The PDK used here is ASAP7 with modified .lib files: the timing, capacitance and power values were changed, while the .lef, .gds and wire RC files are unchanged. All results below are for the modified .lib, and differ from what the original PDK gives.

**config.mk**
```make
export PLATFORM = asap7
export DESIGN_NAME = tdm_demux8_1
export DESIGN_NICKNAME = d
export VERILOG_FILES = /design/src/rtl/tdm_demux8_1.sv
export SDC_FILE = /design/constraint.sdc
export NUM_CORES = 1
export LEC_CHECK = 0
export BC_NLDM_LIB_FILES = /design/modified/asap7sc7p5t_AO_RVT_FF_nldm_211120.lib /design/modified/asap7sc7p5t_INVBUF_RVT_FF_nldm_220122.lib /design/modified/asap7sc7p5t_OA_RVT_FF_nldm_211120.lib /design/modified/asap7sc7p5t_SIMPLE_RVT_FF_nldm_211120.lib /design/modified/asap7sc7p5t_SEQ_RVT_FF_nldm_220123.lib
export BUFFER_PORTS_ARGS = -buffer_cell BUFx2_ASAP7_75t_R
export CAP_MARGIN = 30
export CORE_ASPECT_RATIO = 0.7
export CORE_MARGIN = 1.2
export CORE_UTILIZATION = 58
export CORNER = BC
export CTS_BUF_LIST = BUFx2_ASAP7_75t_R BUFx4_ASAP7_75t_R BUFx8_ASAP7_75t_R
export CTS_CLUSTER_DIAMETER = 8
export DETAILED_ROUTE_END_ITERATION = 8
export GPL_ROUTABILITY_DRIVEN = 0
export PLACE_DENSITY = 0.79
export SYNTH_ARGS = -nofsm -noshare
export SYNTH_HDL_FRONTEND = slang
export SYNTH_SLANG_ARGS = --single-unit
```
**constraint.sdc**
```tcl
# times in ps, capacitances in fF
create_clock -name clk -period 195 [get_ports clk]
set_input_delay 39 -clock clk [delete_from_list [all_inputs] [get_ports clk]]
set_output_delay 39 -clock clk [all_outputs]
set_load 0.5 [all_outputs]
```
**src/rtl/tdm_demux8_1.sv**
```systemverilog
//------------------------------------------------------------------------------
// tdm_demux8_1 : TDM 8-slot receive demux; frame_sync-locked, registered frame out
// Revision 1.0
//------------------------------------------------------------------------------
`default_nettype none

module tdm_demux8_1 #(
  parameter int WIDTH = 1
) (
  input  logic             clk,
  input  logic             rst_n,
  input  logic [WIDTH-1:0] din_i,
  input  logic             din_valid_i,
  input  logic             frame_sync_i,
  output logic [WIDTH-1:0] y0_o,
  output logic [WIDTH-1:0] y1_o,
  output logic [WIDTH-1:0] y2_o,
  output logic [WIDTH-1:0] y3_o,
  output logic [WIDTH-1:0] y4_o,
  output logic [WIDTH-1:0] y5_o,
  output logic [WIDTH-1:0] y6_o,
  output logic [WIDTH-1:0] y7_o,
  output logic             frame_valid_o,
  output logic [2:0]       slot_o,
  output logic             locked_o,
  output logic             sync_err_o
);

  typedef enum logic {
    S_HUNT   = 1'b0,
    S_LOCKED = 1'b1
  } state_t;

  state_t           state_q, state_d;
  logic [2:0]       slot_q, slot_d;
  logic [WIDTH-1:0] shadow_q [7];
  logic [WIDTH-1:0] shadow_d [7];
  logic [WIDTH-1:0] y_q [8];
  logic [WIDTH-1:0] y_d [8];
  logic             fv_q, fv_d;
  logic             err_q, err_d;

  always_ff @(posedge clk) begin
    if (!rst_n) begin
      state_q <= S_HUNT;
      slot_q  <= 3'd0;
      fv_q    <= 1'b0;
      err_q   <= 1'b0;
      for (int k = 0; k < 7; k++) shadow_q[k] <= '0;
      for (int k = 0; k < 8; k++) y_q[k] <= '0;
    end else begin
      state_q <= state_d;
      slot_q  <= slot_d;
      fv_q    <= fv_d;
      err_q   <= err_d;
      for (int k = 0; k < 7; k++) shadow_q[k] <= shadow_d[k];
      for (int k = 0; k < 8; k++) y_q[k] <= y_d[k];
    end
  end

  always_comb begin
    state_d = state_q;
    slot_d  = slot_q;
    fv_d    = 1'b0;
    err_d   = 1'b0;
    for (int k = 0; k < 7; k++) shadow_d[k] = shadow_q[k];
    for (int k = 0; k < 8; k++) y_d[k] = y_q[k];

    if (din_valid_i) begin
      unique case (state_q)
        S_HUNT: begin
          if (frame_sync_i) begin
            shadow_d[0] = din_i;
            slot_d      = 3'd1;
            state_d     = S_LOCKED;
          end
        end
        S_LOCKED: begin
          if (frame_sync_i && (slot_q != 3'd0)) begin
            // Misplaced marker: drop the partial frame and restart at slot 0.
            err_d       = 1'b1;
            shadow_d[0] = din_i;
            slot_d      = 3'd1;
          end else begin
            slot_d = slot_q + 3'd1;
            if (slot_q == 3'd7) begin
              for (int k = 0; k < 7; k++) y_d[k] = shadow_q[k];
              y_d[7] = din_i;
              fv_d   = 1'b1;
            end else begin
              for (int k = 0; k < 7; k++) begin
                if (slot_q == 3'(k)) shadow_d[k] = din_i;
              end
            end
          end
        end
        default: state_d = S_HUNT;
      endcase
    end
  end

  assign y0_o          = y_q[0];
  assign y1_o          = y_q[1];
  assign y2_o          = y_q[2];
  assign y3_o          = y_q[3];
  assign y4_o          = y_q[4];
  assign y5_o          = y_q[5];
  assign y6_o          = y_q[6];
  assign y7_o          = y_q[7];
  assign frame_valid_o = fv_q;
  assign slot_o        = slot_q;
  assign locked_o      = (state_q == S_LOCKED);
  assign sync_err_o    = err_q;

endmodule

`default_nettype wire

```
**asap7_excerpts/config.mk**
```make
# Excerpt of asap7/config.mk
# A value set with ?= is a default, which the design's own settings replace.
export DONT_USE_CELLS          = *x1p*_ASAP7* *xp*_ASAP7*
export DONT_USE_CELLS          += SDF* ICG*
export IO_PLACER_H             ?= M4
export IO_PLACER_V             ?= M5
export MIN_ROUTING_LAYER       ?= M2
export MIN_CLK_ROUTING_LAYER   ?= M4
export MAX_ROUTING_LAYER       ?= M7
```
**asap7_excerpts/tech.lef**
```lef
# Excerpt of asap7/lef/asap7_tech_1x_201209.lef
LAYER M1
  TYPE ROUTING ;
  DIRECTION VERTICAL ;
  PITCH 0.036 ;
  WIDTH 0.018 ;
END M1
LAYER M2
  TYPE ROUTING ;
  DIRECTION HORIZONTAL ;
  WIDTH 0.018 ;
  PITCH 0.045 0.036 ;
END M2
LAYER M3
  TYPE ROUTING ;
  DIRECTION VERTICAL ;
  PITCH 0.036 ;
  WIDTH 0.018 ;
END M3
LAYER M4
  TYPE ROUTING ;
  DIRECTION HORIZONTAL ;
  PITCH 0.048 ;
  WIDTH 0.024 ;
END M4
LAYER M5
  TYPE ROUTING ;
  DIRECTION VERTICAL ;
  PITCH 0.048 ;
  WIDTH 0.024 ;
END M5
LAYER M6
  TYPE ROUTING ;
  DIRECTION HORIZONTAL ;
  PITCH 0.064 ;
  WIDTH 0.032 ;
END M6
LAYER M7
  TYPE ROUTING ;
  DIRECTION VERTICAL ;
  PITCH 0.064 ;
  WIDTH 0.032 ;
  TYPE ROUTING ;
  DIRECTION VERTICAL ;
END M7
# Excerpt of asap7/lef/asap7sc7p5t_28_R_1x_220121a.lef
SITE asap7sc7p5t
  CLASS CORE ;
  SIZE 0.054 BY 0.270 ;
END asap7sc7p5t
```
**asap7_excerpts/setRC.tcl**
```tcl
# Excerpt of asap7/setRC.tcl
# kohm/um and fF/um, for estimates until the routed wires are extracted.
set_layer_rc -layer M2 -resistance 4.62311E-02 -capacitance 1.84542E-01
set_layer_rc -layer M3 -resistance 3.63251E-02 -capacitance 1.53955E-01
set_layer_rc -layer M4 -resistance 2.03083E-02 -capacitance 1.89434E-01
set_layer_rc -layer M5 -resistance 1.93005E-02 -capacitance 1.71593E-01
set_layer_rc -layer M6 -resistance 1.18619E-02 -capacitance 1.76146E-01
set_layer_rc -layer M7 -resistance 1.25311E-02 -capacitance 1.47030E-01
set_wire_rc -signal -resistance 3.23151E-02 -capacitance 1.73323E-01
set_wire_rc -clock -resistance 5.13971E-02 -capacitance 1.44549E-01
```
**asap7_excerpts/modified/cells.lib**
```liberty
/* modified .lib (not the original values) */
/* Excerpt of the modified library that the flow read. Cells: for some kinds of gate, the type with
   the most total area after synthesis. It also covers part of the worst setup path after layout.
   Some of that path's arcs have their delay table, with only the index points near the path's slews
   and loads. Further tables are examples, with their first few index points only. All files have
   the units and conditions of the first. Other cells, attributes and tables are omitted. */
/* /design/modified/asap7sc7p5t_AO_RVT_FF_nldm_211120.lib (modified) */
library (asap7sc7p5t_AO_RVT_FF_nldm_211120) {
  delay_model : table_lookup;
  capacitive_load_unit (1,ff);
  leakage_power_unit : "1pW";
  time_unit : "1ps";
  voltage_unit : "1V";
  input_threshold_pct_fall : 50;
  input_threshold_pct_rise : 50;
  nom_voltage : 0.77;
  output_threshold_pct_fall : 50;
  output_threshold_pct_rise : 50;
  slew_lower_threshold_pct_fall : 10;
  slew_lower_threshold_pct_rise : 10;
  slew_upper_threshold_pct_fall : 90;
  slew_upper_threshold_pct_rise : 90;
  lu_table_template (delay_template_7x7_x1) {
    variable_1 : input_net_transition;
    variable_2 : total_output_net_capacitance;
  }
  cell (AO21x1_ASAP7_75t_R) {
    area : 0.08748;
    leakage_power () {
      value : 50.8494;
    }
    pin (Y) {
      direction : output;
      function : "(A1 * A2) + (B)";
      timing () {
        related_pin : "A1";
        timing_sense : positive_unate;
        timing_type : combinational;
        cell_rise (delay_template_7x7_x1) {
          index_1 ("5, 10, 20");
          index_2 ("0.72, 1.44");
          values ( \
            "13.413, 15.8874", \
            "14.3681, 16.8465", \
            "15.9493, 18.4731" \
          );
        }
      }
    }
    pin (A1) {
      direction : input;
      capacitance : 0.502206;
    }
    pin (A2) {
      direction : input;
      capacitance : 0.51368;
    }
    pin (B) {
      direction : input;
      capacitance : 0.513915;
    }
  }
}
/* /design/modified/asap7sc7p5t_INVBUF_RVT_FF_nldm_220122.lib (modified) */
library (asap7sc7p5t_INVBUF_RVT_FF_nldm_211120) {
  lu_table_template (delay_template_7x7_x1) {
    variable_1 : input_net_transition;
    variable_2 : total_output_net_capacitance;
  }
  cell (BUFx2_ASAP7_75t_R) {
    area : 0.0729;
    pin (Y) {
      direction : output;
      function : "A";
      timing () {
        related_pin : "A";
        timing_sense : positive_unate;
        timing_type : combinational;
        cell_rise (delay_template_7x7_x1) {
          index_1 ("20, 40");
          index_2 ("1.44, 2.88, 5.76");
          values ( \
            "14.1994, 16.1022, 19.4995", \
            "17.2787, 19.2427, 22.6513" \
          );
        }
      }
    }
    pin (A) {
      direction : input;
      capacitance : 0.502027;
    }
  }
  cell (BUFx3_ASAP7_75t_R) {
    area : 0.08748;
    leakage_power () {
      value : 66.5371;
    }
    pin (Y) {
      direction : output;
      function : "A";
    }
    pin (A) {
      direction : input;
      capacitance : 0.603356;
    }
  }
  cell (INVx1_ASAP7_75t_R) {
    area : 0.04374;
    leakage_power () {
      value : 22.179;
    }
    pin (Y) {
      direction : output;
      function : "!A";
      timing () {
        related_pin : "A";
        timing_sense : negative_unate;
        timing_type : combinational;
        cell_rise (delay_template_7x7_x1) {
          index_1 ("20, 40");
          index_2 ("2.88, 5.76");
          values ( \
            "15.4313, 22.7308", \
            "20.5831, 29.3843" \
          );
        }
      }
    }
    pin (A) {
      direction : input;
      capacitance : 0.635856;
    }
  }
}
/* /design/modified/asap7sc7p5t_OA_RVT_FF_nldm_211120.lib (modified) */
library (asap7sc7p5t_OA_RVT_FF_nldm_211120) {
  lu_table_template (delay_template_7x7_x1) {
    variable_1 : input_net_transition;
    variable_2 : total_output_net_capacitance;
  }
  power_lut_template (power_template_7x7_x1) {
    variable_1 : input_transition_time;
    variable_2 : total_output_net_capacitance;
  }
  cell (OA211x2_ASAP7_75t_R) {
    area : 0.11664;
    leakage_power () {
      value : 70.3168;
    }
    pin (Y) {
      direction : output;
      function : "(A1 * B * C) + (A2 * B * C)";
      timing () {
        related_pin : "A1";
        timing_sense : positive_unate;
        timing_type : combinational;
        cell_rise (delay_template_7x7_x1) {
          index_1 ("5, 10");
          index_2 ("1.44, 2.88, 5.76");
          values ( \
            "14.3257, 16.4602, 19.9856", \
            "15.3762, 17.4399, 20.9823" \
          );
        }
      }
      internal_power () {
        related_pin : "C";
        when : "(!A1 * A2 * B)";
        rise_power (power_template_7x7_x1) {
          index_1 ("5, 10");
          index_2 ("1.44, 2.88");
          values ( \
            "0.159635, 0.163808", \
            "0.158154, 0.162186" \
          );
        }
      }
    }
    pin (A1) {
      direction : input;
      capacitance : 0.449168;
    }
    pin (A2) {
      direction : input;
      capacitance : 0.473448;
    }
    pin (B) {
      direction : input;
      capacitance : 0.362724;
    }
    pin (C) {
      direction : input;
      capacitance : 0.371227;
    }
  }
}
/* /design/modified/asap7sc7p5t_SIMPLE_RVT_FF_nldm_211120.lib (modified) */
library (asap7sc7p5t_SIMPLE_RVT_FF_nldm_250407) {
  lu_table_template (delay_template_7x7) {
    variable_1 : input_net_transition;
    variable_2 : total_output_net_capacitance;
  }
  power_lut_template (power_template_7x7) {
    variable_1 : input_transition_time;
    variable_2 : total_output_net_capacitance;
  }
  cell (AND2x2_ASAP7_75t_R) {
    area : 0.08748;
    cell_leakage_power : 86.82;
    leakage_power () {
      value : 86.82;
    }
    pin (Y) {
      direction : output;
      function : "(A * B)";
      timing () {
        related_pin : "A";
        timing_sense : positive_unate;
        timing_type : combinational;
        cell_rise (delay_template_7x7) {
          index_1 ("5, 10");
          index_2 ("1.44, 2.88");
          values ( \
            "12.021, 14.0794", \
            "12.8234, 14.8798" \
          );
        }
      }
    }
    pin (A) {
      direction : input;
      capacitance : 0.469387;
    }
    pin (B) {
      direction : input;
      capacitance : 0.478919;
    }
  }
  cell (NAND2x1_ASAP7_75t_R) {
    area : 0.08748;
    cell_leakage_power : 40.1625;
    leakage_power () {
      value : 40.1625;
    }
    pin (Y) {
      direction : output;
      function : "(!A) + (!B)";
      timing () {
        related_pin : "A";
        timing_sense : negative_unate;
        timing_type : combinational;
        cell_rise (delay_template_7x7) {
          index_1 ("5, 10");
          index_2 ("0.72, 1.44");
          values ( \
            "6.51415, 8.19605", \
            "7.89094, 9.58289" \
          );
        }
      }
      internal_power () {
        related_pin : "B";
        rise_power (power_template_7x7) {
          index_1 ("5, 10");
          index_2 ("0.72, 1.44, 2.88");
          values ( \
            "0.139856, 0.152907, 0.16485", \
            "0.127557, 0.13888, 0.152052" \
          );
        }
      }
    }
    pin (A) {
      direction : input;
      capacitance : 0.906343;
    }
    pin (B) {
      direction : input;
      capacitance : 0.907662;
    }
  }
  cell (NOR3x1_ASAP7_75t_R) {
    area : 0.16038;
    cell_leakage_power : 21.819;
    leakage_power () {
      value : 21.819;
    }
    pin (Y) {
      direction : output;
      function : "(!A * !B * !C)";
      timing () {
        related_pin : "A";
        timing_sense : negative_unate;
        timing_type : combinational;
        cell_rise (delay_template_7x7) {
          index_1 ("5, 10");
          index_2 ("0.72, 1.44, 2.88");
          values ( \
            "4.78084, 6.25178, 9.07959", \
            "5.75182, 7.24247, 10.0782" \
          );
        }
      }
    }
    pin (A) {
      direction : input;
      capacitance : 1.07642;
    }
    pin (B) {
      direction : input;
      capacitance : 1.04737;
    }
    pin (C) {
      direction : input;
      capacitance : 1.0179;
    }
  }
  cell (OR5x1_ASAP7_75t_R) {
    area : 0.11664;
    cell_leakage_power : 52.0315;
    leakage_power () {
      value : 52.0315;
    }
    pin (Y) {
      direction : output;
      function : "(A) + (B) + (C) + (D) + (E)";
      timing () {
        related_pin : "A";
        timing_sense : positive_unate;
        timing_type : combinational;
        cell_rise (delay_template_7x7) {
          index_1 ("5, 10");
          index_2 ("0.72, 1.44, 2.88");
          values ( \
            "11.6962, 13.7859, 17.5781", \
            "13.1783, 15.2677, 19.0691" \
          );
        }
      }
    }
    pin (A) {
      direction : input;
      capacitance : 0.504933;
    }
    pin (B) {
      direction : input;
      capacitance : 0.465005;
    }
    pin (C) {
      direction : input;
      capacitance : 0.463222;
    }
    pin (D) {
      direction : input;
      capacitance : 0.463583;
    }
    pin (E) {
      direction : input;
      capacitance : 0.499868;
    }
  }
}
/* /design/modified/asap7sc7p5t_SEQ_RVT_FF_nldm_220123.lib (modified) */
library (asap7sc7p5t_SEQ_RVT_FF_nldm_220123) {
  lu_table_template (delay_template_7x7) {
    variable_1 : input_net_transition;
    variable_2 : total_output_net_capacitance;
  }
  power_lut_template (passive_power_template_7x1) {
    variable_1 : input_transition_time;
  }
  cell (DFFHQNx1_ASAP7_75t_R) {
    area : 0.2916;
    leakage_power () {
      value : 87.4048;
    }
    pin (QN) {
      direction : output;
      function : "IQN";
      timing () {
        related_pin : "CLK";
        timing_sense : non_unate;
        timing_type : rising_edge;
        cell_fall (delay_template_7x7) {
          index_1 ("10, 20");
          index_2 ("5.76, 11.52");
          values ( \
            "43.6414, 56.0422", \
            "45.9201, 58.3464" \
          );
        }
      }
    }
    pin (CLK) {
      direction : input;
      capacitance : 0.407168;
      internal_power () {
        when : "(!D * !QN)";
        fall_power (passive_power_template_7x1) {
          index_1 ("5, 10, 20");
          values ( \
            "0.496358, 0.492351, 0.488785" \
          );
        }
      }
    }
    pin (D) {
      direction : input;
      capacitance : 0.484653;
    }
    ff (IQN,IQNN) {
      clocked_on : "CLK";
      next_state : "!D";
    }
  }
}
```
Results with the modified .lib:
# --- Word level (Yosys, flattened, before mapping) ---
# Memories as Yosys holds them, arrays and structs flattened.
# Cells that the tools add are included.
totals:
  register_bits: 6
  ramBits: 15
  inputBits: 5
  output_inout_bits: 14
  wordCells: 81
  n_memories: 2
classes:
  add_sub_neg: 1
  n_eq_ne: 8
  n_mux: 42
  bitwise_logic: 18
  n_reduce_logical: 6
memory_table:
  columns: ["name", "words", "word_bits", "read_ports", "rd_clocked_by_memory_dff", "wr", "line", "rtl"]
  rows:
  - ["y_q", 8, 1, 8, 0, 8, "38", "logic [WIDTH-1:0] y_q [8];"]
  - ["shadow_q", 7, 1, 7, 0, 7, "36", "logic [WIDTH-1:0] shadow_q [7];"]
ops:
  columns: ["cell", "n"]
  rows:
  - ["$mux W8", 4]
  - ["$mux W1", 30]
  - ["$or A1 B1 Y1", 15]
  - ["$mux W7", 2]
  - ["$eq A3 B3 Y1 const B", 4]
  - ["$mux W6", 2]
  - ["$eq A3 B2 Y1 const B", 2]
  - ["$mux W3", 2]
  - ["$pmux W3 S2", 1]
  - ["$reduce_or A4 Y1", 1]
  - ["$add A3 B1 Y3 const B", 1]
  - ["$eq A3 B1 Y1 const B", 1]
  - ["$logic_not A3 Y1", 1]
  - ["$not A1 Y1", 3]
  - ["$reduce_and A3 Y1", 1]
  - ["$reduce_bool A3 Y1", 1]
  - ["$ne A2 B2 Y1 const B", 1]
  - ["$pmux W1 S2", 1]
  - ["$reduce_and A2 Y1", 1]
  - ["$logic_and A1 B1 Y1", 1]

# --- Logic depth before layout (Yosys ltp) ---
logic_depth:
  ltp_word: 7
  mapped_depth: 8
  ltp_nobuf: 4

# --- Worst setup path after synthesis ---
# No wires, ideal clock.
synth_timing:
  path_kind: "input-to-reg"
  start: "input port din_valid_i"
  end: "memory y_q[5][0] (netlist: y_q[1][1])"
  setup_time_ps: 12.3
  arrival_ps: 152.3
  required_time_ps: 182.7
  setup_slack_ps: 30.3
  path_stages: 8
  n_path_buf: 4
  cell_sequence: "BUFx2 INVx1 OR5x1 BUFx6f BUFx12f NAND2x1 OA211x2 BUFx6f"
synth_lines:
  columns: ["item", "line", "rtl"]
  rows:
  - ["start, declared", "13", "input logic din_valid_i,"]
  - ["end, declared", "38", null]

# --- Final worst setup path ---
layout_timing:
  start: "register slot_q[0] (netlist: slot_o[0])"
  end: "output port slot_o[0]"
layout_lines:
  columns: ["item", "line", "rtl"]
  rows:
  - ["start, declared", "35", "logic [2:0] slot_q, slot_d;"]
  - ["start signal, assigned", "53", "slot_q <= slot_d;"]
  - ["end, declared", "24", "output logic [2:0] slot_o,"]
# No word-level cell between the ends.

# --- The excerpt's cells in the synthesized netlist ---
synth_cell_usage:
  columns: ["lib_cell", "n", "total_area_um2"]
  rows:
  - ["DFFHQNx1", 21, 6.124]
  - ["OA211x2", 14, 1.633]
  - ["NAND2x1", 13, 1.137]
  - ["INVx1", 24, 1.050]
  - ["AO21x1", 8, 0.700]
  - ["BUFx3", 8, 0.700]
  - ["BUFx2", 9, 0.656]
  - ["OR5x1", 5, 0.583]
  - ["NOR3x1", 3, 0.481]
  - ["AND2x2", 4, 0.350]
  - ["other types (13)", 22, 2.683]
  - ["total", 131, 16.096]

# --- Cell delays on the worst setup path of the routed design ---
# With extracted wires. A load is pins plus wire; the timer also models wire resistance, so a delay can differ from the table's value at that load.
layout_path_start:
  path_kind: "reg-to-output"
  launch_clk_at_ps: 26.6
layout_arcs:
  columns: ["lib_cell", "pins", "edges", "input_wire_delay_ps", "input_slew_ps", "output_load_fF", "arc_delay_ps"]
  rows:
  - ["DFFHQNx1", "CLK -> QN", "rise -> fall", 0.0, 18.9, 5.95, 45.8]
  - ["INVx1", "A -> Y", "fall -> rise", 0.4, 33.9, 3.44, 20.5]
  - ["BUFx2", "A -> Y", "rise -> rise", 0.1, 27.2, 0.65, 14.3]
layout_capture:
  arrival_ps: 107.8
  required_time_ps: 156.0
  setup_slack_ps: 48.2

Results with the modified .lib:
==> load_flow_metrics.sql <==
INSERT INTO impl_metrics (metric_group, metric, value, unit) VALUES
('critical_path', 'crit_chain', 'INVx1 -> BUFx2', ''),
('route', 'num_vias', '1013', ''),
('clocking', 'clock-root-buffer', 'BUFx2_ASAP7_75t_R', ''),
('critical_path', 'worst_setup_path_start_kind', 'flip-flop', ''),
('global_routing', 'pin_count_of_the_biggest_net_entering_global_routing', '21', ''),
('critical_path', 'critical_path.max_stage_delay', '46', 'ps'),
('die', 'fp.dieW', '8.696', 'um'),
('die', 'start_util', '64.00', '%'),
('power', 'power.combinational.fraction', '10.1', '%'),
('route', 'first_pass_iters', '2', ''),
('global_routing', 'grt_most_used_layer', 'M2', ''),
('place', 'placement.cell_area', '16.40', 'um^2'),
('logic_synthesis', 'synthDistinctLibCells', '23', ''),
('power', 'vdd.ir_drop.worst', '2.216', 'mV'),
('critical_path', 'worstPathArrival', '108', 'ps'),
('die', 'die-area', '59.19', 'um^2'),
('timing', 'grt_setup_unrepaired', 'no', ''),
('job', 'max_cap_viol_count', '0', ''),
('cells_and_area', 'post_route_cells_drive_above_1_share', '34.33', '%'),
('power', 'switching_power', '0.00005764', 'W'),
('route', 'drt-wirelength-per-cell', '1.451', 'um'),
('route', 'vias_per_cell', '6.177', ''),
('logic_synthesis', 'postSynthCellCount', '131', ''),
('critical_path', 'critical_path.slowest_cell', 'DFFHQNx1_ASAP7_75t_R', ''),
('logic_synthesis', 'yosysSeqAreaShare', '38.04', '%'),
('clocking', 'cts_tree', 'done', ''),
('clocking', 'cts_max_level', '1', ''),
('timing', 'setup_viol', '0', ''),
('global_routing', 'm2_usage', '11.76', '%'),
('die', 'rows', '15', ''),
('logic_synthesis', 'warning_count_from_the_yosys_run', '1', ''),
('clocking', 'clk_path_buf_depth', '2', ''),
('clocking', 'post-cts-setup-buffer-count', '0', ''),
('clocking', 'post_cts_hold_buffer_count', '0', ''),
('route', 'drtIter0Drc', '46', ''),
('critical_path', 'critical_path.endpoint_type', 'output port', ''),
('clocking', 'numCtsBuffers', '3', ''),
('timing', 'finClkSkew', '1.787', 'ps'),
('die', 'io_pins', '19', ''),
('place', 'detailed_place_hpwl', '186.4', 'um'),
('clocking', 'cts-resized-gates', '0', ''),
('critical_path', 'crit_type', 'reg2out', ''),
('place', 'placedCellCount', '160', ''),
('critical_path', 'critical_path_required', '156', 'ps'),
('clocking', 'clk_pin_slew', '19', 'ps'),
('timing', 'count_of_endpoints_failing_hold_in_the_final_timing_report', '0', ''),
('power', 'share_seq_of_total_power', '59.2', '%'),
('timing', 'maxClockFrequency', '6810', 'MHz'),
('timing', 'worst_slew_pin_slew', '40.86', 'ps'),
('global_routing', 'groute.usage.overall', '5.376', '%'),
('cells_and_area', 'area_growth', '3.625', '%'),
('global_routing', 'groute.layer.m4.usage', '3.070', '%'),
('clocking', 'clock_sink_count', '21', ''),
('timing', 'setup-tns-final', '0', 'ps'),
('critical_path', 'cp_max_fo', '9', ''),
('place', 'buffer_ports.inserted', '18', ''),
('cells_and_area', 'layout.cells.non_filler', '164', ''),
('timing', 'post-route-min-period', '146.8', 'ps'),
('logic_synthesis', 'synthesis.nets', '136', ''),
('power', 'clkPwrFrac', '30.6', '%'),
('cells_and_area', 'insertedDiodeCount', '0', ''),
('power', 'netSwitchingFraction', '30.06', '%'),
('die', 'core-area', '25.15', 'um^2'),
('die', 'die_h', '6.807', 'um'),
('run_status', 'status', 'finished clean', ''),
('worst_hold_path', 'timing.hold.worst.class', 'in2reg', ''),
('logic_synthesis', 'synth_area', '16.10', 'um^2'),
('route', 'remaining_drc_errors', '0', ''),
('global_routing', 'grt_first_pass_wirelength', '406', 'um'),
('timing', 'slew_violations', '0', ''),
('clocking', 'worstSkewPairLatency', '27', 'ps'),
('route', 'postRouteAntennaNets', '0', ''),
('power', 'cell_internal_pwr', '0.0001341', 'W'),
('logic_synthesis', 'syn_area_per_cell', '0.1229', 'um^2'),
('power', 'total_leakage_power', '6.205', 'nW'),
('cells_and_area', 'final_area', '16.68', 'um^2'),
('timing', 'fin_crit_sh', '75.31', '%'),
('global_routing', 'first_global_vias', '933', ''),
('global_routing', 'grt_use_m3', '10.05', '%'),
('power', 'power_density', '11500', 'mW/mm^2'),
('global_routing', 'grt_overflow', '0', ''),
('route', 'wl', '238', 'um'),
('cells_and_area', 'fin_nets', '140', ''),
('logic_synthesis', 'flops_latches_synth', '21', ''),
('timing', 'max_slew_margin', '87.23', '%');
synthesized netlist by cell type:
library cell	count	area [um^2]
AND4x1_ASAP7_75t_R	1	0.1021
OR4x1_ASAP7_75t_R	3	0.3062
OA21x2_ASAP7_75t_R	2	0.2041
AO221x1_ASAP7_75t_R	1	0.1458
BUFx3_ASAP7_75t_R	8	0.6998
AND5x1_ASAP7_75t_R	2	0.2333
AO31x2_ASAP7_75t_R	1	0.2333
NAND2x1_ASAP7_75t_R	13	1.137
NOR3x1_ASAP7_75t_R	3	0.4811
BUFx6f_ASAP7_75t_R	3	0.4374
OR5x1_ASAP7_75t_R	5	0.5832
AND2x2_ASAP7_75t_R	4	0.3499
OR3x1_ASAP7_75t_R	1	0.08748
OA211x2_ASAP7_75t_R	14	1.633
NOR2x1_ASAP7_75t_R	3	0.2624
INVx1_ASAP7_75t_R	24	1.050
BUFx2_ASAP7_75t_R	9	0.6561
AOI21x1_ASAP7_75t_R	2	0.2333
AO21x1_ASAP7_75t_R	8	0.6998
BUFx12f_ASAP7_75t_R	1	0.2624
OR2x2_ASAP7_75t_R	1	0.08748
AND3x1_ASAP7_75t_R	1	0.08748
DFFHQNx1_ASAP7_75t_R	21	6.124
registers in the layout (all words and copies together) (netlist names):
register,count
slot_o,3
frame_valid_o,1
shadow_q,7
locked_o,1
sync_err_o,1
y_q,8
cells in the final DEF, fill, tap and decap left out:
cell type	instances
AO221x1_ASAP7_75t_R	1
AO31x2_ASAP7_75t_R	1
OR5x1_ASAP7_75t_R	5
OA211x2_ASAP7_75t_R	14
AO21x1_ASAP7_75t_R	8
AND4x1_ASAP7_75t_R	1
AND2x2_ASAP7_75t_R	4
OR3x1_ASAP7_75t_R	1
OA21x2_ASAP7_75t_R	2
NOR2x1_ASAP7_75t_R	3
NAND2x1_ASAP7_75t_R	13
OR4x1_ASAP7_75t_R	3
OR2x2_ASAP7_75t_R	1
BUFx2_ASAP7_75t_R	21
AOI21x1_ASAP7_75t_R	2
BUFx3_ASAP7_75t_R	2
INVx1_ASAP7_75t_R	24
AND3x1_ASAP7_75t_R	1
NOR3x1_ASAP7_75t_R	3
INVx2_ASAP7_75t_R	1
AND5x1_ASAP7_75t_R	2
DFFHQNx1_ASAP7_75t_R	21
stage by stage:
step	worst slack, ps	total power [W]	util, %	hold slack (ps)
after global routing	42.33	0.0001993	66.32	27.03
final	48.15	0.0001917	66.32	28.22
after floorplan	30.32	0.0001346	-	39.05
after detailed placement	38.20	0.0001372	65.22	40.90
after global placement	39.63	0.0001368	65.22	40.18
after CTS	48.73	0.0001925	66.32	28.21
final timing paths:
| path | from | endpoint | slack (ps) | depth (start not counted) |
|---|---|---|---|---|
| hold reg to reg | shadow_q[2]$_DFFE_PP_ | y_q[0][2]$_SDFFE_PN0P_ | 39 | 2 |
| setup reg to reg | locked_o$_SDFFE_PN0P_ | y_q[0][0]$_SDFFE_PN0P_ | 58 | 5 |
| hold / removal | din_i | shadow_q[0]$_DFFE_PP_ | 28 | 2 |
| setup / recovery | slot_o[0]$_SDFFE_PN0P_ | slot_o[0] | 48 | 2 |
critical path: cells and delay by family (launching register included):
kind	cells	cell delay, ps
buffers and inverters	2	35
DFF	1	46
metal layers:
metal | share of wire (%) | wire length [um]
M7 | 0 | 0
M6 | 0 | 0
M5 | 3.4 | 8
M4 | 9.2 | 22
M3 | 44 | 105
M2 | 42 | 101
power by group through the flow:
stage	clock, W	sequential [W]	combinational (W)
finish	0.0000587	0.000114	0.0000195
floorplan	0	0.000116	0.0000183
CTS	0.0000595	0.000114	0.0000195
global placement	0	0.000118	0.0000190
detailed placement	0	0.000118	0.0000194
global route	0.0000649	0.000114	0.0000208
kinds of logic (layout without fill, tap and decap cells):
kind of cell    Yosys count  after routing  synth area share, %
compound gates           28             28                19.57
buf+inv                  45             48                19.29
simple gates             37             37                23.10
flops                    21             21                38.04
area by class of cell:
class	instances	area (um^2)
Clock buffer	3	0.2187
Timing Repair Buffer	20	1.487
Inverter	24	1.050
Tap cell	30	0.8748
Multi-Input combinational cell	65	6.867
Clock inverter	1	0.05832
Fill cell	140	8.471
Sequential cell	21	6.124
(Power assumes the default switching activity.)
